## config.mk

```make
export PLATFORM = asap7
export DESIGN_NAME = vga_grid_engine_flat
export DESIGN_NICKNAME = d
export VERILOG_FILES = /design/src/rtl/vga_grid_engine_if.sv /design/src/rtl/vga_grid_engine.sv /design/src/flat_wrapper.sv
export SDC_FILE = /design/constraint.sdc
export NUM_CORES = 1
export LEC_CHECK = 0
export ABC_AREA = 1
export BUFFER_PORTS_ARGS = -buffer_cell BUFx2_ASAP7_75t_R
export CAP_MARGIN = 20
export CORE_MARGIN = 1
export CORE_UTILIZATION = 55
export CORNER = TC
export DETAILED_ROUTE_END_ITERATION = 6
export PLACE_DENSITY = 0.78
export REMOVE_ABC_BUFFERS = 1
export SETUP_SLACK_MARGIN = 40.0
export SKIP_LAST_GASP = 1
export SYNTH_ARGS = -nofsm -noshare
export SYNTH_HDL_FRONTEND = slang
export SYNTH_SLANG_ARGS = --single-unit
```

## constraint.sdc

```tcl
# times in ps, capacitances in fF
create_clock -name clk -period 325 [get_ports clk]
set_input_delay 16.25 -clock clk [delete_from_list [all_inputs] [get_ports clk]]
set_output_delay 16.25 -clock clk [all_outputs]
set_load 0.5 [all_outputs]
```

## src/rtl/vga_grid_engine_if.sv

```systemverilog
// Board read port and VGA pin bundle for vga_grid_engine.
// master = timing engine, slave = board RAM / DAC side.
interface vga_grid_engine_if #(
    parameter int AW = 9,
    parameter int CW = 10
);
    logic          pix_en;
    logic          cell_rd;
    logic [AW-1:0] cell_addr;
    logic [1:0]    cell_data;
    logic          hsync;
    logic          vsync;
    logic          blank_b;
    logic [CW-1:0] x;
    logic [CW-1:0] y;
    logic [7:0]    r;
    logic [7:0]    g;
    logic [7:0]    b;
    logic          frame_start;

    modport master (
        output pix_en, cell_rd, cell_addr, hsync, vsync, blank_b, x, y, r, g, b, frame_start,
        input  cell_data
    );

    modport slave (
        input  pix_en, cell_rd, cell_addr, hsync, vsync, blank_b, x, y, r, g, b, frame_start,
        output cell_data
    );
endinterface

```

## src/rtl/vga_grid_engine.sv

```systemverilog
// Single-clock VGA timing engine with a tile-grid renderer; pixel rate via internal clock-enable.
// Optional macro GRID_LINES_EN draws a grey grid on empty cells.
module vga_grid_engine #(
    parameter int CLK_DIV   = 2,
    parameter int H_ACTIVE  = 640,
    parameter int H_FP      = 16,
    parameter int H_SYNC    = 96,
    parameter int H_BP      = 48,
    parameter int V_ACTIVE  = 480,
    parameter int V_FP      = 10,
    parameter int V_SYNC    = 2,
    parameter int V_BP      = 33,
    parameter int SYNC_POL  = 0,
    parameter int CW        = 10,
    parameter int CELL_W    = 32,
    parameter int CELL_H    = 32,
    parameter int GRID_COLS = 20,
    parameter int GRID_ROWS = 15,
    parameter int AW        = 9
) (
    input  logic               clk,
    input  logic               reset,
    vga_grid_engine_if.master  vga
);
    localparam int H_TOTAL = H_ACTIVE + H_FP + H_SYNC + H_BP;
    localparam int V_TOTAL = V_ACTIVE + V_FP + V_SYNC + V_BP;
    localparam int DW      = (CLK_DIV > 1) ? $clog2(CLK_DIV) : 1;
    localparam int CW_SH   = $clog2(CELL_W);
    localparam int CH_SH   = $clog2(CELL_H);
    localparam logic SYNC_ACT = (SYNC_POL != 0);

    localparam logic [23:0] RGB_EMPTY  = 24'h000000;
    localparam logic [23:0] RGB_SNAKE  = 24'h00FF00;
    localparam logic [23:0] RGB_FOOD   = 24'hFF0000;
    localparam logic [23:0] RGB_WALL   = 24'h808080;
    localparam logic [23:0] RGB_BORDER = 24'h0000FF;

    logic [DW-1:0] div_q, div_d;
    logic          pix_en_q, pix_en_d;
    logic [CW-1:0] hcnt_q, hcnt_d, vcnt_q, vcnt_d;
    logic          frame_start_q, frame_start_d;
    // stage 0: address issue plus the counter-derived attributes that travel with it
    logic          cell_rd_q, cell_rd_d;
    logic [AW-1:0] cell_addr_q, cell_addr_d;
    logic          s0_vis_q, s0_vis_d, s0_hs_q, s0_hs_d, s0_vs_q, s0_vs_d;
    logic [CW-1:0] s0_x_q, s0_x_d, s0_y_q, s0_y_d;
`ifdef GRID_LINES_EN
    logic          s0_line_q, s0_line_d;
`endif
    // stage 2: pin registers
    logic          hsync_q, hsync_d, vsync_q, vsync_d, blank_b_q, blank_b_d;
    logic [CW-1:0] x_q, x_d, y_q, y_d;
    logic [23:0]   rgb_q, rgb_d;

    logic [31:0]   h32, v32, col, row;
    logic          last_div, h_last, v_last, vis, in_grid;
    logic [23:0]   rgb_c;

    always_comb begin
        h32      = 32'(hcnt_q);
        v32      = 32'(vcnt_q);
        col      = h32 >> CW_SH;
        row      = v32 >> CH_SH;
        last_div = (32'(div_q) == 32'(CLK_DIV - 1));
        h_last   = (h32 == 32'(H_TOTAL - 1));
        v_last   = (v32 == 32'(V_TOTAL - 1));
        vis      = (h32 < 32'(H_ACTIVE)) && (v32 < 32'(V_ACTIVE));
        in_grid  = vis && (h32 < 32'(GRID_COLS * CELL_W)) && (v32 < 32'(GRID_ROWS * CELL_H));

        rgb_c = RGB_EMPTY;
        if (s0_vis_q) begin
            if (!cell_rd_q) begin
                rgb_c = RGB_BORDER;
            end else begin
                case (vga.cell_data)
`ifdef GRID_LINES_EN
                    2'd0:    rgb_c = s0_line_q ? 24'h404040 : RGB_EMPTY;
`else
                    2'd0:    rgb_c = RGB_EMPTY;
`endif
                    2'd1:    rgb_c = RGB_SNAKE;
                    2'd2:    rgb_c = RGB_FOOD;
                    default: rgb_c = RGB_WALL;
                endcase
            end
        end

        div_d         = last_div ? '0 : div_q + 1'b1;
        pix_en_d      = last_div;
        frame_start_d = pix_en_q && h_last && v_last;
        hcnt_d        = hcnt_q;
        vcnt_d        = vcnt_q;
        cell_rd_d     = cell_rd_q;
        cell_addr_d   = cell_addr_q;
        s0_vis_d      = s0_vis_q;
        s0_hs_d       = s0_hs_q;
        s0_vs_d       = s0_vs_q;
        s0_x_d        = s0_x_q;
        s0_y_d        = s0_y_q;
`ifdef GRID_LINES_EN
        s0_line_d     = s0_line_q;
`endif
        hsync_d       = hsync_q;
        vsync_d       = vsync_q;
        blank_b_d     = blank_b_q;
        x_d           = x_q;
        y_d           = y_q;
        rgb_d         = rgb_q;

        if (pix_en_q) begin
            hcnt_d = h_last ? '0 : hcnt_q + 1'b1;
            if (h_last) vcnt_d = v_last ? '0 : vcnt_q + 1'b1;

            cell_rd_d   = in_grid;
            cell_addr_d = in_grid ? AW'(row * 32'(GRID_COLS) + col) : '0;
            s0_vis_d    = vis;
            s0_hs_d     = (h32 >= 32'(H_ACTIVE + H_FP)) && (h32 < 32'(H_ACTIVE + H_FP + H_SYNC));
            s0_vs_d     = (v32 >= 32'(V_ACTIVE + V_FP)) && (v32 < 32'(V_ACTIVE + V_FP + V_SYNC));
            s0_x_d      = hcnt_q;
            s0_y_d      = vcnt_q;
`ifdef GRID_LINES_EN
            s0_line_d   = ((h32 & 32'(CELL_W - 1)) == 32'd0) || ((v32 & 32'(CELL_H - 1)) == 32'd0);
`endif
            // board data for the stage-0 address is valid now; colour it straight into the pins
            hsync_d     = s0_hs_q ? SYNC_ACT : ~SYNC_ACT;
            vsync_d     = s0_vs_q ? SYNC_ACT : ~SYNC_ACT;
            blank_b_d   = s0_vis_q;
            x_d         = s0_x_q;
            y_d         = s0_y_q;
            rgb_d       = rgb_c;
        end
    end

    always_ff @(posedge clk) begin
        if (reset) begin
            div_q         <= '0;
            pix_en_q      <= 1'b0;
            hcnt_q        <= '0;
            vcnt_q        <= '0;
            frame_start_q <= 1'b0;
            cell_rd_q     <= 1'b0;
            cell_addr_q   <= '0;
            s0_vis_q      <= 1'b0;
            s0_hs_q       <= 1'b0;
            s0_vs_q       <= 1'b0;
            s0_x_q        <= '0;
            s0_y_q        <= '0;
`ifdef GRID_LINES_EN
            s0_line_q     <= 1'b0;
`endif
            hsync_q       <= ~SYNC_ACT;
            vsync_q       <= ~SYNC_ACT;
            blank_b_q     <= 1'b0;
            x_q           <= '0;
            y_q           <= '0;
            rgb_q         <= '0;
        end else begin
            div_q         <= div_d;
            pix_en_q      <= pix_en_d;
            hcnt_q        <= hcnt_d;
            vcnt_q        <= vcnt_d;
            frame_start_q <= frame_start_d;
            cell_rd_q     <= cell_rd_d;
            cell_addr_q   <= cell_addr_d;
            s0_vis_q      <= s0_vis_d;
            s0_hs_q       <= s0_hs_d;
            s0_vs_q       <= s0_vs_d;
            s0_x_q        <= s0_x_d;
            s0_y_q        <= s0_y_d;
`ifdef GRID_LINES_EN
            s0_line_q     <= s0_line_d;
`endif
            hsync_q       <= hsync_d;
            vsync_q       <= vsync_d;
            blank_b_q     <= blank_b_d;
            x_q           <= x_d;
            y_q           <= y_d;
            rgb_q         <= rgb_d;
        end
    end

    assign vga.pix_en      = pix_en_q;
    assign vga.cell_rd     = cell_rd_q;
    assign vga.cell_addr   = cell_addr_q;
    assign vga.hsync       = hsync_q;
    assign vga.vsync       = vsync_q;
    assign vga.blank_b     = blank_b_q;
    assign vga.x           = x_q;
    assign vga.y           = y_q;
    assign vga.r           = rgb_q[23:16];
    assign vga.g           = rgb_q[15:8];
    assign vga.b           = rgb_q[7:0];
    assign vga.frame_start = frame_start_q;
endmodule
```

## src/flat_wrapper.sv

```systemverilog
// flat-port wrapper written by rule: the top's interface ports become plain ports
module vga_grid_engine_flat 
#(
    parameter int CLK_DIV   = 2,
    parameter int H_ACTIVE  = 640,
    parameter int H_FP      = 16,
    parameter int H_SYNC    = 96,
    parameter int H_BP      = 48,
    parameter int V_ACTIVE  = 480,
    parameter int V_FP      = 10,
    parameter int V_SYNC    = 2,
    parameter int V_BP      = 33,
    parameter int SYNC_POL  = 0,
    parameter int CW        = 10,
    parameter int CELL_W    = 32,
    parameter int CELL_H    = 32,
    parameter int GRID_COLS = 20,
    parameter int GRID_ROWS = 15,
    parameter int AW        = 9
)
  (clk, reset, vga_pix_en, vga_cell_rd, vga_cell_addr, vga_hsync, vga_vsync, vga_blank_b, vga_x, vga_y, vga_r, vga_g, vga_b, vga_frame_start, vga_cell_data);
  vga_grid_engine_if #(.AW(AW), .CW(CW)) vga_i ();
  input  logic clk;
  input  logic reset;
  output wire logic [$bits(vga_i.pix_en)-1:0] vga_pix_en;
  output wire logic [$bits(vga_i.cell_rd)-1:0] vga_cell_rd;
  output wire logic [$bits(vga_i.cell_addr)-1:0] vga_cell_addr;
  output wire logic [$bits(vga_i.hsync)-1:0] vga_hsync;
  output wire logic [$bits(vga_i.vsync)-1:0] vga_vsync;
  output wire logic [$bits(vga_i.blank_b)-1:0] vga_blank_b;
  output wire logic [$bits(vga_i.x)-1:0] vga_x;
  output wire logic [$bits(vga_i.y)-1:0] vga_y;
  output wire logic [$bits(vga_i.r)-1:0] vga_r;
  output wire logic [$bits(vga_i.g)-1:0] vga_g;
  output wire logic [$bits(vga_i.b)-1:0] vga_b;
  output wire logic [$bits(vga_i.frame_start)-1:0] vga_frame_start;
  input wire logic [$bits(vga_i.cell_data)-1:0] vga_cell_data;
  assign vga_pix_en = vga_i.pix_en;
  assign vga_cell_rd = vga_i.cell_rd;
  assign vga_cell_addr = vga_i.cell_addr;
  assign vga_hsync = vga_i.hsync;
  assign vga_vsync = vga_i.vsync;
  assign vga_blank_b = vga_i.blank_b;
  assign vga_x = vga_i.x;
  assign vga_y = vga_i.y;
  assign vga_r = vga_i.r;
  assign vga_g = vga_i.g;
  assign vga_b = vga_i.b;
  assign vga_frame_start = vga_i.frame_start;
  assign vga_i.cell_data = vga_cell_data;
  vga_grid_engine #(.CLK_DIV(CLK_DIV), .H_ACTIVE(H_ACTIVE), .H_FP(H_FP), .H_SYNC(H_SYNC), .H_BP(H_BP), .V_ACTIVE(V_ACTIVE), .V_FP(V_FP), .V_SYNC(V_SYNC), .V_BP(V_BP), .SYNC_POL(SYNC_POL), .CW(CW), .CELL_W(CELL_W), .CELL_H(CELL_H), .GRID_COLS(GRID_COLS), .GRID_ROWS(GRID_ROWS), .AW(AW)) u_core (.clk(clk), .reset(reset), .vga(vga_i));
endmodule
```

==> flow_summary.ini, run 1 <==
[timing]
hold_viol_final = 0
fin_skew_ps = 6.43
slew_headroom_pct = 63.8
tightest_slew_ps = 116
setup_viol = 0
finalCriticalPeriod_ps = 273
finalMaxSlewViolations = 0
rsz0062_at_grt = false
finalSetupTns_ps = 0
max_freq_ghz = 3.66
layout_worst_path_cycle_share_pct = 84.0

[worst_setup_path]
cp_data_arrival_time_ps = 327
worstSetupEndpointType = flip-flop
crit_fanout = 49
critPathRequiredTime_ps = 379
cp_slowest_stage_delay_ps = 85
path_class = flip-flop to flip-flop
slowest_stage = DFFHQNx1
start_kind = flip-flop
path_cells = BUFx3 > NOR2x1 > BUFx4 > AND2x2 > AO32x1

[finish]
post-route-cell-area_um2 = 63.1
drive_gt1_share_pct = 27.5
fin_nets = 497
n_antenna_cell = 0
num-fill-cells = 544
fin_cells = 569
area_growth_pct = 12.4
final_core_util_pct = 62.9

[cts]
cts_root_buffer = BUFx2
cts_made_buffers = 9
worstSkewPairLatency_ps = 67
clock_sinks = 84
path_clk_slew_ps = 40
htree_num_levels = 3
tritoncts = built
clockBufferDepth = 2

[synthesis]
ys_ff_latch = 84
synth_top_cell_area_share_pct = 43.6
syn_area_um2 = 56.2
syn_inst = 432
async_flop_share_pct = 0
synth_top_area_cell = DFFHQNx1
synth_comb_area_leader = simple AND/OR/NAND/NOR gates
synth-compound-area-share_pct = 19.1
yosys-top-cells-count = INVx1, DFFHQNx1, AO22x1
synth_flop_cell = DFFHQNx1
synth.most_common_cell = INVx1
syn_area_per_cell_um2 = 0.130
synth_area_leaders = DFFHQNx1, AO22x1, INVx1
synthSimpleGateAreaFrac_pct = 19.9
synth_fa_ha_area_share_pct = 1.09
ys_warn_count = 1
seq_area_frac_synth_pct = 43.6
synth_xor_area_share_pct = 2.60
synthDistinctLibCells = 32

[place]
gp_congestion = 0.547
hpwl_um = 666
dp_cells = 540
io_buffers = 62
postPlaceCellArea_um2 = 60.4

[grt]
grt_usage_pct = 7.79
grt_pass1_vias = 3395
grt_max_degree = 50
overflow = 0
grt_pass1_wl_um = 1520

[job]
maxCapViolations = 0

[pwr]
design_power_total_mw = 0.503
total_leakage_power_nw = 57.3
internal_power_mw = 0.388
p_sw_share_pct = 22.9
p_comb_share_pct = 3.7
power_frac_clock_pct = 35.5
switchingPower_mw = 0.115
peakVddDrop_uv = 3170
power.density_nw_per_um2 = 7970
seq_power_share_pct = 60.8

[route]
drt-initial-drc-count = 112
drt_wl_total_um = 892
viasPerCell = 6.14
wl_per_cell_um = 1.57
num_vias = 3495
drc_errors = 0
ant_nets = 0
firstDrtPassIters = 3

[floorplanning]
num_io_pins = 63
std_cell_rows = 37
die_height_um = 12.1
die_area_um2 = 147
die_x_um = 12.1
design.core.area_um2 = 100
initial_core_util_pct = 56.0

[worst_hold_path]
min_path_type = input port to flip-flop

[run_status]
status = finished clean
-- cells in the final DEF (no fill, tap or decap), drive strengths merged --
| master | count |
|---|---|
| AND3 | 13 |
| OR3 | 3 |
| AO32 | 12 |
| BUF | 97 |
| DFFHQN | 84 |
| OA21 | 3 |
| NOR2 | 41 |
| NAND2 | 23 |
| AND2 | 11 |
| AOI22 | 2 |
| OR2 | 1 |
| AOI21 | 11 |
| AO22 | 37 |
| NAND3 | 7 |
| OAI22 | 3 |
| OAI21 | 10 |
| AND4 | 2 |
| AO21 | 10 |
| OA211 | 1 |
| XOR2 | 9 |
| INV | 105 |
| NOR3 | 7 |
| FA | 3 |
-- timing repair --
item / in CTS / in global routing
pin swaps: 1 / 3
hold endpoints to repair: 11 / 1
hold buffers: 7 / 1
resized for setup: 1 / 3
setup buffers: 2 / 3
endpoints found under the setup margin: 3 / 5
-- power groups by stage --
stage / sequential (mW) / clock, mW / combinational (mW)
after floorplan: 0.321 / 0 / 0.0107
after global placement: 0.320 / 0 / 0.0171
after detailed placement: 0.320 / 0 / 0.0172
after CTS: 0.306 / 0.181 / 0.0185
after global routing: 0.306 / 0.190 / 0.0199
final: 0.306 / 0.179 / 0.0186
-- stage by stage --
step	worst slack, ps	hold slack, ps
finish	52.0	6.22
global route	40.6	0.0315
CTS	41.2	0.785
detailed placement	8.26	49.0
global placement	15.5	48.5
floorplan	-38.0	11.0
-- layout make-up --
class	count	area [um2]	share of cell area [%]
Inverter	103	4.58	7.25
Timing Repair Buffer	83	6.31	10.0
Clock buffer	14	1.46	2.31
Tap cell	74	2.16	3.42
Clock inverter	2	0.146	0.231
Sequential cell	84	24.5	38.8
Multi-Input combinational cell	209	24.0	38.0
-- sequential cells by signal, indices dropped and copies added, names as in the netlist --
name and cells:
u_core.vga.frame_start 1, u_core.div_q 1, u_core.vga.vsync 1, u_core.s0_x_q 10
u_core.vga.blank_b 1, u_core.vga.y 10, u_core.s0_vs_q 1, u_core.hcnt_q 10
u_core.vga.cell_addr 9, u_core.rgb_q 6, u_core.s0_y_q 10, u_core.s0_vis_q 1
u_core.vga.x 10, u_core.vga.pix_en 1, u_core.s0_hs_q 1, u_core.vga.hsync 1
u_core.vcnt_q 10
-- metal layers --
metal	track usage (%)	vias up	wire, um
M7	0	-	0
M4	2.22	50	60
M3	15.3	146	437
M6	0	0	0
M1	-	1456	-
M5	3.21	0	38
M2	17.5	1843	357
-- final timing paths --
path | depth (start not counted) | slack (ps) | startpoint | to
worst max-delay path | 5 | 52 | u_core.vga.pix_en$_SDFF_PP0_ | u_core.rgb_q[22]$_SDFFE_PP0P_
worst min-delay path | 4 | 6 | vga_cell_data[1] | u_core.rgb_q[22]$_SDFFE_PP0P_
worst max register to register | 5 | 52 | u_core.vga.pix_en$_SDFF_PP0_ | u_core.rgb_q[22]$_SDFFE_PP0P_
worst min register to register | 1 | 50 | u_core.vga.x[5]$_SDFFE_PP0P_ | u_core.vga.x[5]$_SDFFE_PP0P_
-- worst max-delay path, delay by kind of cell, from the launching register on --
| kind | cells | cell delay [ps] |
|---|---|---|
| compound gates | 1 | 24 |
| buf+inv | 2 | 96 |
| flops | 1 | 85 |
| simple gates | 2 | 50 |
-- logic make-up after synthesis --
family	count (synthesis)
and+or+nand+nor	108
adders and majority gates	3
xor gates and xnor gates	9
AOI/OAI and AO/OA	89
DFF	84
buffers and inverters	139
Power figures use the tool's default switching activity.
==> run 2: changes to the inputs <==
ABC_AREA = 0   (was 1)
PLACE_DENSITY = 0.79   (was 0.78)
clock period = 265 ps   (was 325 ps; I/O delays follow)
==> flow_summary.ini, run 2 <==
[run_status]
status = complete, but fails checks
violations = negative setup slack

[synthesis]
yosys-top-cells-count = DFFHQNx1, INVx1, NAND2x1
synth_flop_cell = DFFHQNx1
ys_ff_latch = 84
synthDistinctLibCells = 30
syn_inst = 417
synth_fa_ha_area_share_pct = 1.36
synth.most_common_cell = DFFHQNx1
synth_top_cell_area_share_pct = 44.8
syn_area_per_cell_um2 = 0.131
synthSimpleGateAreaFrac_pct = 19.9
synth_xor_area_share_pct = 3.52
ys_warn_count = 1
seq_area_frac_synth_pct = 44.8
synth-compound-area-share_pct = 18.4
synth_top_area_cell = DFFHQNx1
synth_comb_area_leader = simple AND/OR/NAND/NOR gates
synth_area_leaders = DFFHQNx1, OA211x2, NAND2x1
syn_area_um2 = 54.6
async_flop_share_pct = 0

[pwr]
power.density_nw_per_um2 = 9730
switchingPower_mw = 0.168
p_comb_share_pct = 11.4
seq_power_share_pct = 59.5
peakVddDrop_uv = 3740
power_frac_clock_pct = 29.2
internal_power_mw = 0.495
p_sw_share_pct = 25.4
total_leakage_power_nw = 73.9

[timing]
slew_headroom_pct = 71.2
tightest_slew_ps = 92.2
finalCriticalPeriod_ps = 287
fin_skew_ps = 6.61
rsz0062_at_grt = true
max_freq_ghz = 3.48
hold_viol_final = 0
finalMaxSlewViolations = 0
fin_ws_ps = -22.2
layout_worst_path_cycle_share_pct = 108
setup_viol = 12

[floorplanning]
design.core.area_um2 = 96.6
std_cell_rows = 36
num_io_pins = 63
initial_core_util_pct = 56.6
die_height_um = 12.0
die_area_um2 = 143
die_x_um = 12.0

[cts]
path_clk_slew_ps = 39
clockBufferDepth = 2
clock_sinks = 84
cts_made_buffers = 9
htree_num_levels = 3
worstSkewPairLatency_ps = 67
cts_root_buffer = BUFx2
tritoncts = built

[finish]
fin_cells = 600
drive_gt1_share_pct = 47.7
post-route-cell-area_um2 = 68.2
final_common_cell = DFFHQNx1
layout_common_cells = DFFHQNx1, BUFx2, INVx1
n_antenna_cell = 0
fin_nets = 531
area_growth_pct = 24.8
final_core_util_pct = 70.6

[grt]
overflow = 0
grt_max_degree = 45
grt_pass1_wl_um = 1520
grt_usage_pct = 8.31
grt_pass1_vias = 3417

[route]
drt-initial-drc-count = 102
drt_wl_total_um = 1050
drc_errors = 0
firstDrtPassIters = 4
wl_per_cell_um = 1.74
ant_nets = 0
num_vias = 3940
viasPerCell = 6.57

[job]
maxCapViolations = 0

[worst_setup_path]
cp_data_arrival_time_ps = 342
start_kind = flip-flop
path_class = flip-flop to flip-flop
worstSetupEndpointType = flip-flop
critPathRequiredTime_ps = 320
crit_fanout = 4

[place]
hpwl_um = 658
gp_congestion = 0.521
place_ws_ps = -32.2
dp_cells = 543
postPlaceCellArea_um2 = 61.3
io_buffers = 62

[worst_hold_path]
min_path_type = input port to flip-flop
## run 2: cell types whose count changed after synthesis, moves of 6 or more
cell and delta:
XNOR2x2 +6, NAND2x1 +25, OA211x2 +44, OR2x2 +6, INVx1 -34, AOI21x1 -8
OR4x1 +9, NOR2x1 -29, OR3x1 +9, AO22x1 -37, BUFx2 +14
## run 2: area by class of cell
class | instances | area, um2
tap | 72 | 2.10
inverter | 66 | 3.03
sequential | 84 | 24.5
clock inverter | 3 | 0.248
clock buffer | 12 | 1.05
fill | 455 | 28.4
timing repair buffer | 143 | 13.4
multi-input combinational | 220 | 23.9
## run 2: per-stage QoR
step / hold slack (ps) / total power, mW / TNS (ps)
6_report: 7.12 / 0.663 / -129
3_3_place_gp: 32.0 / 0.467 / -72.9
3_5_place_dp: 31.9 / 0.468 / -138
4_1_cts: 3.28 / 0.648 / -170
2_1_floorplan: 8.75 / 0.453 / -12906
5_1_grt: 3.97 / 0.680 / -242
## run 2: worst paths after layout
path	start	to	slack (ps)	depth (start not counted)
worst max-delay path	u_core.vcnt_q[5]$_SDFFE_PP0P_	u_core.vga.cell_addr[6]$_SDFFE_PP0P_	-22	8
worst min-delay path	reset	u_core.vga.pix_en$_SDFF_PP0_	7	4
worst max register to register	u_core.vcnt_q[5]$_SDFFE_PP0P_	u_core.vga.cell_addr[6]$_SDFFE_PP0P_	-22	8
worst min register to register	u_core.div_q$_SDFF_PP0_	u_core.vga.pix_en$_SDFF_PP0_	49	1
## run 2: critical path: stages, from the launching register on
cell and delay (ps):
DFFHQNx1 68, NOR2x1 19, FAx1 52, BUFx3 27, BUFx6f 19, AOI21x1 13
AOI21x1 17, XOR2x2 36, AO32x1 23
## run 2: cells by family (layout without fill, tap and decap cells)
logic type,Yosys count,after routing
adder cells (fa/ha/maj),4,4
AO/OA/AOI/OAI,86,86
XOR/XNOR,12,12
flip-flops,84,84
AND/OR/NAND/NOR,118,118
buffers and inverters,113,224
## run 2: repair_timing
| action | in CTS | in global routing |
|---|---|---|
| gates cloned | 1 | 6 |
| setup buffers | 6 | 20 |
| endpoints found under the hold margin | 10 | 0 |
| endpoints found under the setup margin | 65 | 42 |
| resized for setup | 15 | 35 |
| hold buffers | 9 | 0 |
| pin swaps | 22 | 15 |
## run 2: metal layers
layer	track usage, %	vias up	routed length, um
M1	-	1572	-
M2	18.3	2138	402
M3	16.2	195	492
M4	2.65	33	111
M5	3.84	2	37
M6	0	0	1
M7	0	-	0
## run 2: power groups by stage
stage / clock network [mW] / logic [mW] / registers (mW)
2_1_floorplan: 0 / 0.0376 / 0.415
3_3_place_gp: 0 / 0.0556 / 0.411
3_5_place_dp: 0 / 0.0560 / 0.412
4_1_cts: 0.194 / 0.0591 / 0.395
5_1_grt: 0.206 / 0.0790 / 0.395
6_report: 0.194 / 0.0754 / 0.394
==> run 3: changes to the inputs <==
CELL_PAD_IN_SITES_DETAIL_PLACEMENT = 0   (was not set)
CELL_PAD_IN_SITES_GLOBAL_PLACEMENT = 1   (was not set)
CORE_MARGIN = 3   (was 1)
CORE_UTILIZATION = 45   (was 55)
PLACE_DENSITY = not set   (was 0.79)
PLACE_DENSITY_LB_ADDON = 0.1   (was not set)
==> flow_summary.ini, run 3 (synthesis results as in run 2) <==
[run_status]
status = complete, but fails checks
violations = negative setup slack

[worst_setup_path]
critPathRequiredTime_ps = 316
crit_buf_inv = 2
crit_path_start = u_core.vcnt_q[5]$_SDFFE_PP0P_
crit_family = flip-flops
r2r_start = u_core.vcnt_q[5]$_SDFFE_PP0P_
cp_slowest_stage_delay_ps = 63
crit_fanout = 4
start_kind = flip-flop
crit_top_cell = AOI21x1
path_class = flip-flop to flip-flop
cp_data_arrival_time_ps = 338
worstSetupEndpointType = flip-flop
slowest_stage = DFFHQNx1
path_cells = NOR2x1 > FAx1 > BUFx3 > BUFx6f > AOI21x1 > AOI21x1 > XOR2x2 > AO32x1
reg2reg_slack_ps = -22

[cts]
tritoncts = built
clockBufferDepth = 2
cts_root_buffer = BUFx4
htree_num_levels = 3
clock_sinks = 84
cts_made_buffers = 9
path_clk_slew_ps = 23
worstSkewPairLatency_ps = 63

[worst_hold_path]
min_path_type = input port to flip-flop
hold_start = vga_cell_data[1]

[finish]
drive_gt1_share_pct = 48.2
final_common_cell = DFFHQNx1
layout_common_cells = DFFHQNx1, BUFx2, INVx1
fin_cells = 615
num-fill-cells = 648
n_antenna_cell = 0
area_growth_pct = 27.5
fin_nets = 539

[route]
viasPerCell = 6.35
drt_wl_total_um = 1200
num_vias = 3907
ant_nets = 0
firstDrtPassIters = 4
drc_errors = 0
drt-initial-drc-count = 101
wl_m3_um = 524
wl_per_cell_um = 1.95
drt-m2-wl_um = 527
dr_wl_m4_um = 117

[pwr]
total_leakage_power_nw = 76.4
peakVddDrop_uv = 5320
power.density_nw_per_um2 = 10100

[floorplanning]
die_height_um = 17.0
num_io_pins = 63
die_area_um2 = 290
design.core.area_um2 = 115
std_cell_rows = 39
initial_core_util_pct = 47.3
die_x_um = 17.0

[grt]
grt_max_degree = 28
grt_usage_pct = 4.62
overflow = 0
grt_pass1_vias = 3432
grt_pass1_wl_um = 1740

[timing]
fin_skew_ps = 3.95
layout_worst_path_cycle_share_pct = 108
rsz0062_at_grt = true
finalMaxSlewViolations = 0
setup_viol = 10
tightest_slew_ps = 87.2
slew_headroom_pct = 72.7
max_freq_ghz = 3.48
fin_ws_ps = -22.2
finalCriticalPeriod_ps = 287
hold_viol_final = 0
finalSetupTns_ps = -112

[job]
maxCapViolations = 0

[place]
io_buffers = 62
gp_congestion = 0.528
hpwl_um = 814
dp_cells = 549
[run 3: cell types whose count changed in the layout (fill, tap and decap cells not counted), moves of 2 or more]
| cell | before | now |
|---|---|---|
| BUFx4 | 3 | 11 |
| BUFx2 | 79 | 72 |
| BUFx3 | 51 | 57 |
| BUFx12f | 4 | 7 |
| BUFx6f | 13 | 15 |
| BUFx8 | 2 | 0 |
[run 3: per-layer routing]
layer	part of all wire (%)	vias up	global-route usage (%)
M3	44	154	8.23
M2	44	2129	10.8
M4	9.8	35	2.16
M5	2.3	0	1.37
M6	0	0	0
M7	0	-	0
M1	-	1589	-
[run 3: worst min-delay path: cells and delay by family]
kind	cells	cell delay (ps)
AOI/OAI and AO/OA	1	22
and+or+nand+nor	1	16
buffers and inverters	3	37
[run 3: power by group]
part           total, mW  switching [mW]  internal, mW
logic             0.0794          0.0349        0.0445
clock network      0.231           0.122         0.109
registers          0.395         0.00639         0.389
total              0.706           0.163         0.542
[run 3: metrics by stage]
stage	instance area (um2)	total power [mW]	hold WS (ps)	util (%)	setup slack, ps
floorplan	51.0	0.453	8.75	-	-291
finish	69.7	0.706	11.5	60.4	-22.2
global route	69.7	0.727	10.3	60.4	-30.7
detailed placement	61.5	0.470	32.6	53.3	-32.4
CTS	65.6	0.694	8.53	56.8	-19.3
global placement	61.5	0.469	32.2	53.3	-23.0
[run 3: final timing paths]
| kind | cells after the start | endpoint |
|---|---|---|
| setup / recovery | 8 | u_core.vga.cell_addr[6]$_SDFFE_PP0P_ |
| hold / removal | 5 | u_core.rgb_q[14]$_SDFFE_PP0P_ |
| setup reg to reg | 8 | u_core.vga.cell_addr[6]$_SDFFE_PP0P_ |
| hold reg to reg | 1 | u_core.vga.pix_en$_SDFF_PP0_ |
[run 3: layout make-up]
class	count	area, um2	area share [%]
well taps	78	2.27	3.26
inverters	66	3.02	4.33
multi-input cells	220	23.8	34.1
clock inverters	1	0.0729	0.105
repair buffers	151	14.4	20.7
flip-flops and latches	84	24.5	35.2
clock buffers	15	1.62	2.32
[run 3: timing repair]
action                                  4_1_cts  5_1_grt
gates cloned                                  2        5
setup buffers                                 9       27
endpoints found under the setup margin       53       42
hold buffers                                  7        0
pin swaps                                    25       15
gates resized for setup                      26       30
hold endpoints to repair                     10        0
